<file path="src/rtl/cix_seq.sv">
`default_nettype none
// +----------------------------------------------------------------------+
// | cix_seq : multi-cycle chunked leading/trailing/full bit counter      |
// | Revision: 1.0                                                        |
// +----------------------------------------------------------------------+

module cix #(
  parameter int ORDER = 3
) (
  input  logic [2**ORDER-1:0] in,
  input  logic                clz,
  input  logic                ctz,
  output logic [ORDER:0]      out,
  output logic                zero
);
  localparam int W = 2**ORDER;
  localparam logic [ORDER:0] c_one = 1;

  logic [ORDER:0] w_cnt;
  logic           w_found;

  // Leading/trailing stop at the first set bit; both-set counts every zero bit.
  always_comb begin
    w_cnt   = '0;
    w_found = 1'b0;
    for (int i = 0; i < W; i++) begin
      if (clz && !ctz) begin
        if (!w_found) begin
          if (in[W-1-i]) w_found = 1'b1;
          else           w_cnt   = w_cnt + c_one;
        end
      end else if (ctz && !clz) begin
        if (!w_found) begin
          if (in[i]) w_found = 1'b1;
          else       w_cnt   = w_cnt + c_one;
        end
      end else if (clz && ctz) begin
        if (!in[i]) w_cnt = w_cnt + c_one;
      end
    end
  end

  assign out  = w_cnt;
  assign zero = ~|in;
endmodule

module cix_seq #(
  parameter int ORDER       = 3,
  parameter int CHUNK_ORDER = 2
) (
  input  logic                                   clock,
  input  logic                                   reset,
  input  logic                                   in_valid,
  output logic                                   in_ready,
  input  logic                                   clz,
  input  logic                                   ctz,
  input  logic                                   inv,
  input  logic [2**(ORDER+CHUNK_ORDER)-1:0]      in,
  output logic                                   out_valid,
  input  logic                                   out_ready,
  output logic [ORDER+CHUNK_ORDER:0]             out,
  output logic                                   zero
);
  localparam int W = 2**ORDER;
  localparam int N = 2**(ORDER+CHUNK_ORDER);
  localparam int A = ORDER + CHUNK_ORDER + 1;
  localparam logic [CHUNK_ORDER-1:0] c_last_chunk = '1;
  localparam logic [CHUNK_ORDER-1:0] c_cnt_one    = 1;

  typedef enum logic [1:0] {
    ST_IDLE = 2'd0,
    ST_RUN  = 2'd1,
    ST_DONE = 2'd2
  } state_t;

  state_t                 r_state;
  state_t                 w_state_nx;
  logic                   r_clz;
  logic                   r_ctz;
  logic [N-1:0]           r_word;
  logic [A-1:0]           r_acc;
  logic [CHUNK_ORDER-1:0] r_cnt;
  logic                   r_zero;

  logic [CHUNK_ORDER-1:0] w_idx;
  logic [W-1:0]           w_chunk;
  logic [ORDER:0]         w_cix_out;
  logic                   w_cix_zero;
  logic                   w_stop;

  // Trailing-only walks up from chunk 0; everything else walks down from the top.
  assign w_idx   = (r_ctz && !r_clz) ? r_cnt : ~r_cnt;
  assign w_chunk = r_word[{w_idx, {ORDER{1'b0}}} +: W];

  cix #(.ORDER(ORDER)) u_cix (
    .in   (w_chunk),
    .clz  (r_clz),
    .ctz  (r_ctz),
    .out  (w_cix_out),
    .zero (w_cix_zero)
  );

  assign w_stop = ((r_clz ^ r_ctz) && !w_cix_zero) || (r_cnt == c_last_chunk);

  always_ff @(posedge clock) begin
    if (reset) r_state <= ST_IDLE;
    else       r_state <= w_state_nx;
  end

  always_comb begin
    w_state_nx = r_state;
    in_ready   = 1'b0;
    out_valid  = 1'b0;
    case (r_state)
      ST_IDLE: begin
        in_ready = 1'b1;
        if (in_valid) w_state_nx = ST_RUN;
      end
      ST_RUN: begin
        if (w_stop) w_state_nx = ST_DONE;
      end
      ST_DONE: begin
        out_valid = 1'b1;
        if (out_ready) w_state_nx = ST_IDLE;
      end
      default: w_state_nx = ST_IDLE;
    endcase
  end

  always_ff @(posedge clock) begin
    if (reset) begin
      r_clz  <= 1'b0;
      r_ctz  <= 1'b0;
      r_word <= '0;
      r_acc  <= '0;
      r_cnt  <= '0;
      r_zero <= 1'b0;
    end else begin
      case (r_state)
        ST_IDLE: begin
          if (in_valid) begin
            r_clz  <= clz;
            r_ctz  <= ctz;
            r_word <= in ^ {N{inv}};
            r_acc  <= '0;
            r_cnt  <= '0;
            r_zero <= 1'b1;
          end
        end
        ST_RUN: begin
          r_acc  <= r_acc + {{CHUNK_ORDER{1'b0}}, w_cix_out};
          r_zero <= r_zero & w_cix_zero;
          r_cnt  <= r_cnt + c_cnt_one;
        end
        default: ;
      endcase
    end
  end

  assign out  = r_acc;
  assign zero = r_zero;
endmodule

`default_nettype wire

</file>
<file path="config.mk">
export PLATFORM = ihp-sg13g2
export DESIGN_NAME = cix_seq
export DESIGN_NICKNAME = d
export VERILOG_FILES = /design/src/rtl/cix_seq.sv
export SDC_FILE = /design/constraint.sdc
export NUM_CORES = 1
export LEC_CHECK = 0
export ABC_AREA = 0
export BUFFER_PORTS_ARGS = -buffer_cell sg13g2_buf_4
export CAP_MARGIN = 0
export CORE_UTILIZATION = 60
export DETAILED_ROUTE_END_ITERATION = 10
export PLACE_DENSITY = 0.82
export SLEW_MARGIN = 40
export SYNTH_ARGS = -nofsm -noshare
export SYNTH_HDL_FRONTEND = slang
export SYNTH_SLANG_ARGS = --single-unit
</file>
<file path="constraint.sdc">
create_clock -name clock -period 3.5 [get_ports clock]
set_input_delay 0.525 -clock clock [delete_from_list [all_inputs] [get_ports clock]]
set_output_delay 0.525 -clock clock [all_outputs]
set_load 0.02 [all_outputs]
</file>
# Word level (Yosys, flattened, before mapping)
# Cells that the tools add are included.
# word_totals
register_bits	45
latchBits	0
ram_bits	0
mem_bits_ro	0
in_bits	39
out_inout_bits	9
wordCells	142
memories	0
# op_classes
n_addsub	9
mul	0
n_div	0
n_lt_le_gt_ge	0
eq_ne	6
shifts	1
mux	101
bitwise_logic	4
n_reduce_logical	14
# ops
cell	count
$mux W4	52
$mux W1	39
$shiftx A32 B6 Y8	1
$xor A32 B32 Y32	1
$add A4 B1 Y4 const B	7
$pmux W6 S2	1
$mux W2	5
$reduce_or A8 Y1	1
$add A6 B4 Y6	1
$mux W6	1
$ne A2 B2 Y1 const B	3
$pmux W2 S3	1
$eq A2 B2 Y1 const B	2
$logic_and A1 B1 Y1	4
$pmux W2 S2	1
$reduce_and A2 Y1	2
$logic_not A1 Y1	3
$reduce_and A3 Y1	1
$add A2 B1 Y2 const B	1
$eq A2 B1 Y1 const B	1
$logic_not A2 Y1	1
$not A2 Y2	1
$pmux W1 S2	1
$reduce_bool A2 Y1	1
3 further kinds	3

# Depth between registers and ports, before layout
# Gate-level depths: netlist of run 1.
# logic_depth
word_depth	45
ltp_mapped	24
ltp_nobuf	16

# By module
# A second synthesis of run 1 with hierarchy kept.
# unflattened
cells_unflattened	435
hier_area_um2	6261.2
# modules_own_cells
module	n_inst	cells_each	area_per_inst_um2	seq_area_each_um2
cix_seq	1	284	4690.1	2204.5
cix	1	151	1571.1	0.0

# Worst setup path before layout of run 1
# OpenSTA, ideal clock, no wires.
# synth_path
kind	reg2reg
startpoint	register r_ctz
endpoint	register r_acc[2], in the netlist out[2]
setup_time_ns	0.138
t_arrival_ns	2.786
required_time_ns	3.362
setup_slack_ns	0.576
stages_incl_launch_ff	23
path_buffers	6
period_less_slack_ns	2.924
cell_sequence	dfrbpq_1 > buf_8 > nor2b_2 > buf_8 > mux2_1 > buf_4 > a22oi_1 > nand2_2 > a221oi_1 > or4_1 > and4_1 > o21ai_1 > a221oi_1 > buf_4 > a21o_2 > buf_8 > mux2_1 > nor4_2 > or3_1 > buf_8 > xnor2_1 > or2_1 > a221oi_1
# synth_between
elab_chain_cells	44
word_cells_on_any_way	103
cone_classes	add/sub: 8; shift: 1; mux: 90; reduce/logical: 4
# synth_rtl
item	line_no	text
from (decl)	79	logic r_ctz;
from (signal assigned)	143	r_ctz <= ctz;
$logic_and A1 B1 Y1	32, 92	
$mux W2	92	assign w_idx = (r_ctz && !r_clz) ? r_cnt : ~r_cnt;
$shiftx A32 B6 Y8	93	assign w_chunk = r_word[{w_idx, {ORDER{1'b0}}} +: W];
$mux W1	34, 38	
$mux W4	37	end else if (clz && ctz) begin
$mux W4	32	end else if (ctz && !clz) begin
$mux W4	27	if (clz && !ctz) begin
$add A4 B1 Y4	30, 35, 38	
[... 28 more ...]	--	
$mux W4	27	
$add A4 B1 Y4	30, 35, 38	
$mux W4	34, 38	
$mux W4, on equally long branches	37, 33	
$mux W4	32	
$mux W4 (*)	27	
$add A6 B4 Y6 (*)	151	r_acc <= r_acc + {{CHUNK_ORDER{1'b0}}, w_cix_out};
$pmux W6 S2 (*)	139	case (r_state)
to (signal assigned)	151	
to (decl)	81	logic [A-1:0] r_acc;
# Mark *: on every way between the ends. The rest lies on a longest branch, timed or not.
# A chain may end at the register's enable or synchronous reset.

# Final worst setup path of run 1
# layout_path
startpoint	register r_cnt[1]
endpoint	register r_acc[4], in the netlist out[4]
# layout_between
elab_chain_cells	44
word_cells_on_any_way	100
cone_classes	add/sub: 8; shift: 1; mux: 90; bitwise: 1
# layout_rtl
item	line_no	text
from (decl)	82	logic [CHUNK_ORDER-1:0] r_cnt;
from (signal assigned)	153	r_cnt <= r_cnt + c_cnt_one;
$not A2 Y2	92	
$mux W2 (*)	92	
$shiftx A32 B6 Y8 (*)	93	
$mux W1	34, 38	
$mux W4	37	
$mux W4	32	
$mux W4	27	
$add A4 B1 Y4	30, 35, 38	
[... 28 more ...]	--	
$mux W4	27	
$add A4 B1 Y4	30, 35, 38	
$mux W4	34, 38	
$mux W4, on equally long branches	37, 33	
$mux W4	32	
$mux W4 (*)	27	
$add A6 B4 Y6 (*)	151	
$pmux W6 S2 (*)	139	
# Marked as above.

==> results of run 1 <==
[logic make-up (layout without fill, tap and decap cells)]
logic type             count (synthesis)  count (layout)  synth area share, %
XOR/XNOR                              39              39                 8.25
other                                  1              45                0.106
flip-flops                            45              45                 32.1
AO/OA/AOI/OAI                        145             145                 21.8
multiplexers                          10              10                 2.64
buffers and inverters                 88             151                 9.97
AND/OR/NAND/NOR                      199             199                 25.1
[worst min path at each step]
stage	endpoint	cells past startpoint	start	slack, ns
after global placement	r_word[27]$_SDFFE_PP0P_	2	r_word[27]$_SDFFE_PP0P_	0.29
after CTS	r_word[4]$_SDFFE_PP0P_	2	r_word[4]$_SDFFE_PP0P_	0.31
after floorplan	r_word[0]$_SDFFE_PP0P_	2	r_word[0]$_SDFFE_PP0P_	0.28
after detailed placement	r_word[4]$_SDFFE_PP0P_	2	r_word[4]$_SDFFE_PP0P_	0.30
final	r_word[6]$_SDFFE_PP0P_	2	r_word[6]$_SDFFE_PP0P_	0.31
after global routing	r_word[9]$_SDFFE_PP0P_	2	r_word[9]$_SDFFE_PP0P_	0.33
[registers in the layout, indices dropped and copies added (netlist names)]
signal and count:
out 6, r_clz 1, r_cnt 2, r_ctz 1, r_state 2, r_word 32, zero 1
[layout make-up]
cell class              instances  area share [%]
multi-input cells             393            50.2
tie cells                      45            4.12
clock buffers                   9            1.65
inverters                      44            3.02
clock inverters                 3           0.206
flip-flops and latches         45            27.8
repair buffers                 95            13.0
[per-stage QoR]
step	worst slack (ns)	hold WS [ns]	TNS (ns)	power, uW	util [%]
detailed placement	0.141	0.299	0	1220	70.8
floorplan	0.576	0.283	0	1130	-
CTS	0.129	0.312	0	1430	72.1
global route	-0.0133	0.332	-0.0361	1520	72.9
global placement	0.355	0.295	0	1210	70.8
finish	0.243	0.311	0	1450	72.9
[timing repair]
item                                   4_1_cts  5_1_grt
setup endpoints to repair                    0        5
setup buffers                                0       10
endpoints found under the hold margin        0        0
gates resized for setup                      0        5
[per-layer routing]
metal   up-vias  track usage, %  part of all wire, %
Metal3      179            14.9                   42
Metal2     1723            25.6                   51
Metal4        6           0.162                  6.5
Metal5        -               0                 0.19
Metal1     2004               -                    -
[tightest hold or removal path, cell delays in order (launching register included)]
cell and delay [ns]:
dfrbpq_1 0.19, a21oi_1 0.07, nor2_1 0.03
[cell usage after synthesis, types with 3 or more instances]
| library cell | number |
|---|---|
| a21o_1 | 11 |
| a21oi_1 | 68 |
| a221oi_1 | 14 |
| a22oi_1 | 27 |
| and2_1 | 12 |
| and4_1 | 8 |
| buf_1 | 27 |
| buf_2 | 8 |
| buf_4 | 4 |
| buf_8 | 5 |
| dfrbpq_1 | 45 |
| inv_1 | 44 |
| mux2_1 | 10 |
| nand2_1 | 31 |
| nand2b_1 | 4 |
| nand3_1 | 22 |
| nand3b_1 | 5 |
| nand4_1 | 3 |
| nor2_1 | 87 |
| nor2b_1 | 3 |
| nor3_1 | 6 |
| nor4_1 | 3 |
| o21ai_1 | 22 |
| or3_1 | 3 |
| xnor2_1 | 38 |
[power by group through the flow]
stage | combinational (uW) | sequential, uW | clock, uW
final | 478 | 763 | 211
after floorplan | 362 | 765 | 0
after global routing | 523 | 766 | 236
after global placement | 441 | 771 | 0
after CTS | 454 | 763 | 217
after detailed placement | 452 | 772 | 0
==> results.json, run 1 <==
{
  "status": "finished, final reports clean",
  "p_leak_uw": 0.221,
  "path_clk_slew_ns": 0.05,
  "final_antenna_net_count": 0,
  "p_clk_share_pct": 14.6,
  "grt_antenna_before_repair": 0,
  "final_cells": 634,
  "cts-htree-levels": 3,
  "regArea_um2": 2200,
  "avgSynthCellArea_um2": 13.0,
  "drive_above_1_share_pct": 11.2,
  "dp_cells": 612,
  "final-hold-violation-count": 0,
  "dp_hpwl_um": 11500,
  "syn_to_final_growth_pct": 15.5,
  "finClkSkew_ns": 0.00485,
  "drv_fanout": 0,
  "drtPass1Iterations": 5,
  "worstSetupStartpointType": "flip-flop",
  "cp_cell_sequence": "buf_1, nor2_1, mux2_1, a22oi_1, nand2_2, a221oi_1, or4_1, and4_1, o21ai_1, a221oi_1, buf_1, a21o_2, and4_1, a221oi_1, or3_1, o21ai_1, a21o_1, nand3_1",
  "synth_seq_area_share_pct": 32.1,
  "swShare_pct": 29.4,
  "ys_ff_latch": 45,
  "cp.depth": 18,
  "grt_max_degree": 9,
  "vias": 3912,
  "fmax_ghz": 0.307,
  "path_max_fanout": 8,
  "power.density_nw_per_um2": 183,
  "placed_area_um2": 7690,
  "critPathTopFamily": "compound AO/OA/AOI/OAI gates",
  "cts_tree": "done",
  "pwr-share-comb_pct": 32.9,
  "post-synth-top-area-cell": "dfrbpq_1",
  "fin_nets": 672,
  "drt-total-wl_um": 14100,
  "cts.path.max_buffers": 2,
  "cts_inserted_buffers": 9,
  "slew_viol_final": 0,
  "final_common_cell": "nor2_1",
  "nWellTaps": 0,
  "post-route-period-util_pct": 93.1,
  "detail_route.iter0.violations": 317,
  "wl_per_cell_um": 22.3,
  "mostFrequentLayoutCells": "87 x nor2_1, 67 x a21oi_1, 56 x buf_4",
  "fp.dieH_um": 142,
  "p_int_uw": 1020,
  "setup_violations": 0,
  "cp_data_required_time_ns": 3.61,
  "coreArea_um2": 10900,
  "ff2ff_setup_slack_ns": 0.24,
  "netSwitchingPower_uw": 427,
  "peakVddDrop_uv": 2290,
  "synthTopCellsByArea": "dfrbpq_1 32%, nor2_1 9.2%, a21oi_1 9.0%",
  "cp_slowest_stage_delay_ns": 0.26,
  "worstSetupPathType": "flip-flop to flip-flop",
  "grt_pass1_wl_um": 23000,
  "r2r-start": "r_cnt[1]$_SDFFE_PP0P_",
  "die_x_um": 142,
  "wl_metal3_um": 5950,
  "critical_path_arrival_ns": 3.37,
  "synth_cells": 527,
  "cpMostUsedCell": "a221oi_1",
  "die-area_um2": 20100,
  "cts.sinks": 45,
  "dr_wl_metal4_um": 921,
  "port_buffers": 47,
  "nFillCells": 552,
  "synth_cell_types": 37,
  "postCtsHoldBufs": 0,
  "fp-row-count": 27,
  "r2r_end": "out[4]$_SDFFE_PP0P_",
  "io-pin-count": 48,
  "synth_flop_cell": "dfrbpq_1",
  "max-cap-violations": 0,
  "synth_warnings": 1,
  "synth.top_cell.area_share_pct": 32.1,
  "grt_pass1_vias": 3754,
  "crit_slowest_cell": "a22oi_1",
  "p_seq_share_pct": 52.5,
  "final_cell_area_um2": 7930,
  "drt-vias-per-instance": 6.17,
  "multi_input_area_um2": 3980,
  "n_antenna_cell": 0,
  "crit_start": "r_cnt[1]$_SDFFE_PP0P_",
  "cp-endpoint": "out[4]$_SDFFE_PP0P_",
  "period_minus_slack_ns": 3.26,
  "synth_area_um2": 6860,
  "cp-end-kind": "flip-flop",
  "place_congestion": 0.499,
  "clock_latency_ns": 0.23,
  "cts-root-buf": "buf_4",
  "worstMarginPinSlew_ns": 0.356,
  "grt_overflow": 0,
  "drc": 0,
  "hp-class": "flip-flop to flip-flop",
  "reg2reg_depth": 18,
  "slew_headroom_pct": 85.8,
  "path_buf_inv": 2,
  "start_util_pct": 63.1,
  "gr-usage-all-layers_pct": 9.87,
  "wl_metal2_um": 7210
}
(Power assumes the default switching activity.)
==> run 2, diff against run 1 <==
- CORE_UTILIZATION: 60 -> 55
- PLACE_DENSITY: 0.82 -> 0.79
- clock period: 3.5 -> 2.8 ns (I/O delays scaled with it)
==> run 2 against run 1 <==
Effect of this change: the flow now finishes with violations (negative setup slack); sequential cell count unchanged; cell count increased by 16%; first-iteration DRC count down 15%; largest cell class unchanged.
==> results.json, run 2 (synthesized netlist as in run 1, its figures left out) <==
{
  "coreArea_um2": 12200,
  "violations": "negative setup slack",
  "slew_headroom_pct": 88.7,
  "rsz0062_at_grt": "true",
  "pwr-share-comb_pct": 37.5,
  "dp_hpwl_um": 12200,
  "grt_pass1_wl_um": 24700,
  "path_max_fanout": 5,
  "fmax_ghz": 0.327,
  "port_buffers": 47,
  "worstSetupStartpointType": "flip-flop",
  "drtPass1Iterations": 5,
  "cts-htree-levels": 3,
  "largest_reg_flops": 32,
  "fin_tns_setup_ns": -1.05,
  "cts_inserted_buffers": 9,
  "place_congestion": 0.518,
  "cts_tree": "done",
  "drive_above_1_share_pct": 13.5,
  "drt-total-wl_um": 15200,
  "period_minus_slack_ns": 3.06,
  "p_clk_share_pct": 13.7,
  "max-cap-violations": 0,
  "fin_nets": 772,
  "cp-end-kind": "flip-flop",
  "syn_to_final_growth_pct": 27.8,
  "setup_ws_ns": -0.260,
  "clock_latency_ns": 0.23,
  "final_common_cell": "buf_1",
  "worstMarginPinSlew_ns": 0.285,
  "n_antenna_cell": 0,
  "p_seq_share_pct": 48.8,
  "io-pin-count": 48,
  "detail_route.iter0.violations": 268,
  "path_clk_slew_ns": 0.05,
  "start_util_pct": 56.2,
  "grt_antenna_before_repair": 0,
  "p_int_uw": 1370,
  "final_cells": 734,
  "drv_fanout": 0,
  "swShare_pct": 29.6,
  "vias": 4255,
  "dr_wl_metal4_um": 1090,
  "status": "finished with violations",
  "fp-row-count": 29,
  "postCtsHoldBufs": 0,
  "final_cell_area_um2": 8770,
  "wl_per_cell_um": 20.7,
  "placed_area_um2": 8350,
  "wl_metal3_um": 6310,
  "grt_pass1_vias": 4100,
  "cts-root-buf": "buf_4",
  "cts.path.max_buffers": 2,
  "nWellTaps": 0,
  "finClkSkew_ns": 0.00558,
  "grt_max_degree": 9,
  "die_x_um": 147,
  "mostFrequentLayoutCells": "134 x buf_1, 85 x nor2_1, 64 x a21oi_1",
  "gr-usage-all-layers_pct": 9.69,
  "power.density_nw_per_um2": 223,
  "setup_violations": 5,
  "p_leak_uw": 0.265,
  "drt-vias-per-instance": 5.80,
  "post-route-period-util_pct": 109,
  "final_antenna_net_count": 0,
  "dp_cells": 695,
  "die-area_um2": 21500,
  "drc": 0,
  "fp.dieH_um": 147,
  "slew_viol_final": 0,
  "grt_overflow": 0,
  "worstSetupPathType": "flip-flop to flip-flop",
  "hp-class": "flip-flop to flip-flop",
  "peakVddDrop_uv": 3040,
  "top_register": "r_word",
  "cts.sinks": 45,
  "final-hold-violation-count": 0,
  "wl_metal2_um": 7780,
  "critical_path_arrival_ns": 3.17,
  "cp_data_required_time_ns": 2.91,
  "netSwitchingPower_uw": 579
}
==> run 2: worst max-delay path: stages (launching register included) <==
cell and delay, ns:
dfrbpq_2 0.20, nor2b_2 0.13, mux2_2 0.22, a22oi_1 0.19, buf_1 0.13, buf_1 0.11
a22oi_1 0.08, buf_2 0.11, a21o_1 0.12, a22oi_1 0.13, o21ai_1 0.10, a221oi_1 0.21
buf_1 0.12, a21o_2 0.12, and4_1 0.15, a221oi_1 0.09, or3_1 0.23, buf_1 0.10
o21ai_1 0.17, a21o_1 0.16, nand3_1 0.06
==> run 2: layer usage <==
layer / vias up / share of wire (%) / global-route usage (%)
Metal1: 2199 / - / -
Metal2: 1844 / 51 / 25.7
Metal3: 207 / 41 / 14.3
Metal5: - / 0.22 / 0
Metal4: 5 / 7.1 / 0.215
==> run 2: worst paths after layout <==
| check | slack (ns) | endpoint | depth (start not counted) | start |
|---|---|---|---|---|
| worst min-delay path | 0.31 | r_word[26]$_SDFFE_PP0P_ | 2 | r_word[26]$_SDFFE_PP0P_ |
| worst max register to register | -0.26 | out[4]$_SDFFE_PP0P_ | 20 | r_ctz$_SDFFE_PP0P_ |
| worst max-delay path | -0.26 | out[4]$_SDFFE_PP0P_ | 20 | r_ctz$_SDFFE_PP0P_ |
| worst min register to register | 0.31 | r_word[26]$_SDFFE_PP0P_ | 2 | r_word[26]$_SDFFE_PP0P_ |
==> run 2: area by class of cell <==
type / count / area (um^2)
sequential: 45 / 2210
clock buffer: 9 / 131
tie: 45 / 327
multi-input combinational: 393 / 4030
fill: 603 / 3440
inverter: 44 / 240
timing repair buffer: 195 / 1820
clock inverter: 3 / 16.3
==> run 2: metrics by stage <==
step | setup slack [ns] | power (uW) | utilization [%] | hold slack, ns
2_1_floorplan | -0.0987 | 1410 | - | 0.283
3_3_place_gp | -0.0950 | 1600 | 68.4 | 0.294
3_5_place_dp | -0.221 | 1620 | 68.4 | 0.297
4_1_cts | -0.112 | 1900 | 70.5 | 0.309
5_1_grt | -0.434 | 2060 | 71.8 | 0.315
6_report | -0.260 | 1950 | 71.8 | 0.306
==> run 2: timing repair <==
action / CTS / global route
setup endpoints to repair: 5 / 6
resized for setup: 7 / 13
pin swaps: 22 / 37
setup buffers: 11 / 19
==> run 2: power by group through the flow <==
stage               logic (uW)  registers [uW]  clock network (uW)
detailed placement         654             964                   0
CTS                        679             953                 272
global placement           637             962                   0
finish                     733             954                 267
global route               807             957                 295
floorplan                  453             957                   0
==> run 3, diff against run 2 <==
- CORE_UTILIZATION: 55 -> 60
- GPL_ROUTABILITY_DRIVEN: not set -> 0
- PLACE_DENSITY: 0.79 -> 0.82
- RECOVER_POWER: not set -> 50
- clock period: 2.8 -> 2.95 ns (I/O delays scaled with it)
==> run 3 against run 2 <==
Effect of this change: the flow still finishes with violations (negative setup slack); via count decreased by 2.0%; critical endpoint is now out[2]$_SDFFE_PP0P_; total power decreased by 7.4%; clock skew decreased by 0.0017 ns; sequential share of layout area increased by 1.1 points; final area decreased by 4.2%; worst hold slack improved by 0.0011 ns; largest power group unchanged; largest cell class unchanged; routed wire length decreased by 1.0%; sequential cell count unchanged; die area decreased by 6.4%.
==> results.json, run 3 (synthesized netlist as in run 1, its figures left out) <==
{
  "dp_hpwl_um": 11700,
  "cts_inserted_buffers": 9,
  "worstSetupStartpointType": "flip-flop",
  "setup_violations": 5,
  "drt-vias-per-instance": 5.96,
  "max-cap-violations": 0,
  "critPathTopFamily": "simple AND/OR/NAND/NOR gates",
  "p_seq_share_pct": 50.0,
  "path_buf_inv": 1,
  "fin_util_pct": 77.2,
  "drive_above_1_share_pct": 12.4,
  "p_clk_share_pct": 14.1,
  "hold_depth": 2,
  "fmax_ghz": 0.324,
  "hold_path_end": "r_word[3]$_SDFFE_PP0P_",
  "worstMarginPinSlew_ns": 0.280,
  "postCtsHoldBufs": 0,
  "final-hold-violation-count": 0,
  "cts_tree": "done",
  "rsz0062_at_grt": "true",
  "nWellTaps": 0,
  "p_int_uw": 1260,
  "grt_antenna_before_repair": 0,
  "hp-class": "flip-flop to flip-flop",
  "fp-row-count": 27,
  "drv_fanout": 0,
  "detail_route.iter0.violations": 369,
  "ff2ff_setup_slack_ns": -0.13,
  "drt-total-wl_um": 15100,
  "fin_nets": 737,
  "vias": 4168,
  "cts.sinks": 45,
  "cp_cell_sequence": "nand2b_2, mux2_2, buf_1, a22oi_1, a22oi_1, nor4_2, or4_1, and4_1, o21ai_1, a221oi_1, a21o_2, mux2_1, nor4_2, or3_1, xnor2_1, or2_1, a221oi_1",
  "swShare_pct": 30.1,
  "cts.path.max_buffers": 2,
  "die-area_um2": 20100,
  "dr_wl_metal4_um": 878,
  "finClkSkew_ns": 0.00389,
  "crit_start": "r_clz$_SDFFE_PP0P_",
  "wl_metal2_um": 7840,
  "cts-root-buf": "buf_4",
  "cp-end-kind": "flip-flop",
  "critical_path_arrival_ns": 3.18,
  "peakVddDrop_uv": 7140,
  "path_max_fanout": 7,
  "port_buffers": 47,
  "drc": 0,
  "path_clk_slew_ns": 0.05,
  "drtPass1Iterations": 4,
  "netSwitchingPower_uw": 545,
  "wl_metal3_um": 6340,
  "dp_slack_ns": -0.176,
  "period_minus_slack_ns": 3.08,
  "mostFrequentLayoutCells": "113 x buf_1, 86 x nor2_1, 62 x a21oi_1",
  "r2r_end": "out[2]$_SDFFE_PP0P_",
  "setup_ws_ns": -0.132,
  "r2r-start": "r_clz$_SDFFE_PP0P_",
  "n_antenna_cell": 0,
  "die_x_um": 142,
  "syn_to_final_growth_pct": 22.4,
  "hold_start": "r_word[3]$_SDFFE_PP0P_",
  "gr-usage-all-layers_pct": 10.3,
  "cts-htree-levels": 3,
  "fp.dieH_um": 142,
  "power.density_nw_per_um2": 215,
  "status": "finished with violations",
  "start_util_pct": 63.1,
  "coreArea_um2": 10900,
  "worstSetupPathType": "flip-flop to flip-flop",
  "final_common_cell": "buf_1",
  "io-pin-count": 48,
  "cp.depth": 17,
  "cp_data_required_time_ns": 3.05,
  "grt_pass1_wl_um": 24200,
  "crit_slowest_cell": "a221oi_1",
  "cp_slowest_stage_delay_ns": 0.24,
  "p_leak_uw": 0.193,
  "wl_per_cell_um": 21.5,
  "reg2reg_depth": 17,
  "holdWs_ns": 0.308,
  "largest_reg_flops": 32,
  "violations": "negative setup slack",
  "slew_viol_final": 0,
  "pwr-share-comb_pct": 35.9,
  "grt_max_degree": 9,
  "slew_headroom_pct": 88.8,
  "clock_latency_ns": 0.24,
  "post-route-period-util_pct": 104,
  "grt_overflow": 0,
  "top_register": "r_word",
  "grt_pass1_vias": 4074,
  "final_antenna_net_count": 0
}
## run 3: power by group through the flow
| stage | Clock (uW) | Combinational, uW | Sequential, uW |
|---|---|---|---|
| 5_1_grt | 280 | 710 | 908 |
| 3_5_place_dp | 0 | 578 | 915 |
| 2_1_floorplan | 0 | 429 | 908 |
| 6_report | 254 | 650 | 905 |
| 4_1_cts | 258 | 604 | 904 |
| 3_3_place_gp | 0 | 565 | 913 |
## run 3: layout make-up
cell class	count	area, um^2
clock buffers	9	131
clock inverters	3	16.3
fillers	532	2470
inverters	44	240
multi-input cells	393	4030
flip-flops and latches	45	2210
tie cells	45	327
repair buffers	160	1440
## run 3: repair_timing
item	CTS	global route
pin swaps	10	27
setup buffers	15	21
gates resized for setup	11	15
setup endpoints to repair	5	5
## run 3: per-layer routing
layer / part of all wire [%] / global-route usage [%] / vias to the layer above
Metal5: 0 / 0 / -
Metal2: 52 / 26.9 / 1853
Metal4: 5.8 / 0.162 / 0
Metal3: 42 / 15.4 / 192
Metal1: - / - / 2123
## run 3: tightest hold or removal path, cell delays in order, from the launching register on
cell and delay, ns:
dfrbpq_1 0.18, a21oi_1 0.07, nor2_1 0.03
## run 3: stage by stage
step | instance area, um^2 | power, uW | cells | setup TNS (ns)
finish | 8400 | 1810 | 699 | -0.572
global route | 8400 | 1900 | 699 | -1.30
CTS | 8290 | 1770 | 680 | 0
detailed placement | 8000 | 1490 | 653 | -0.597
global placement | 8000 | 1480 | 653 | -0.0394
floorplan | 7180 | 1340 | 571 | 0
## run 3: worst max-delay path by stage
stage	slack [ns]	endpoint
final	-0.13	out[2]$_SDFFE_PP0P_
after CTS	0.002	out[3]$_SDFFE_PP0P_
after global placement	-0.02	out[4]$_SDFFE_PP0P_
after detailed placement	-0.18	out[5]$_SDFFE_PP0P_
after global routing	-0.28	out[2]$_SDFFE_PP0P_
after floorplan	0.03	out[2]$_SDFFE_PP0P_
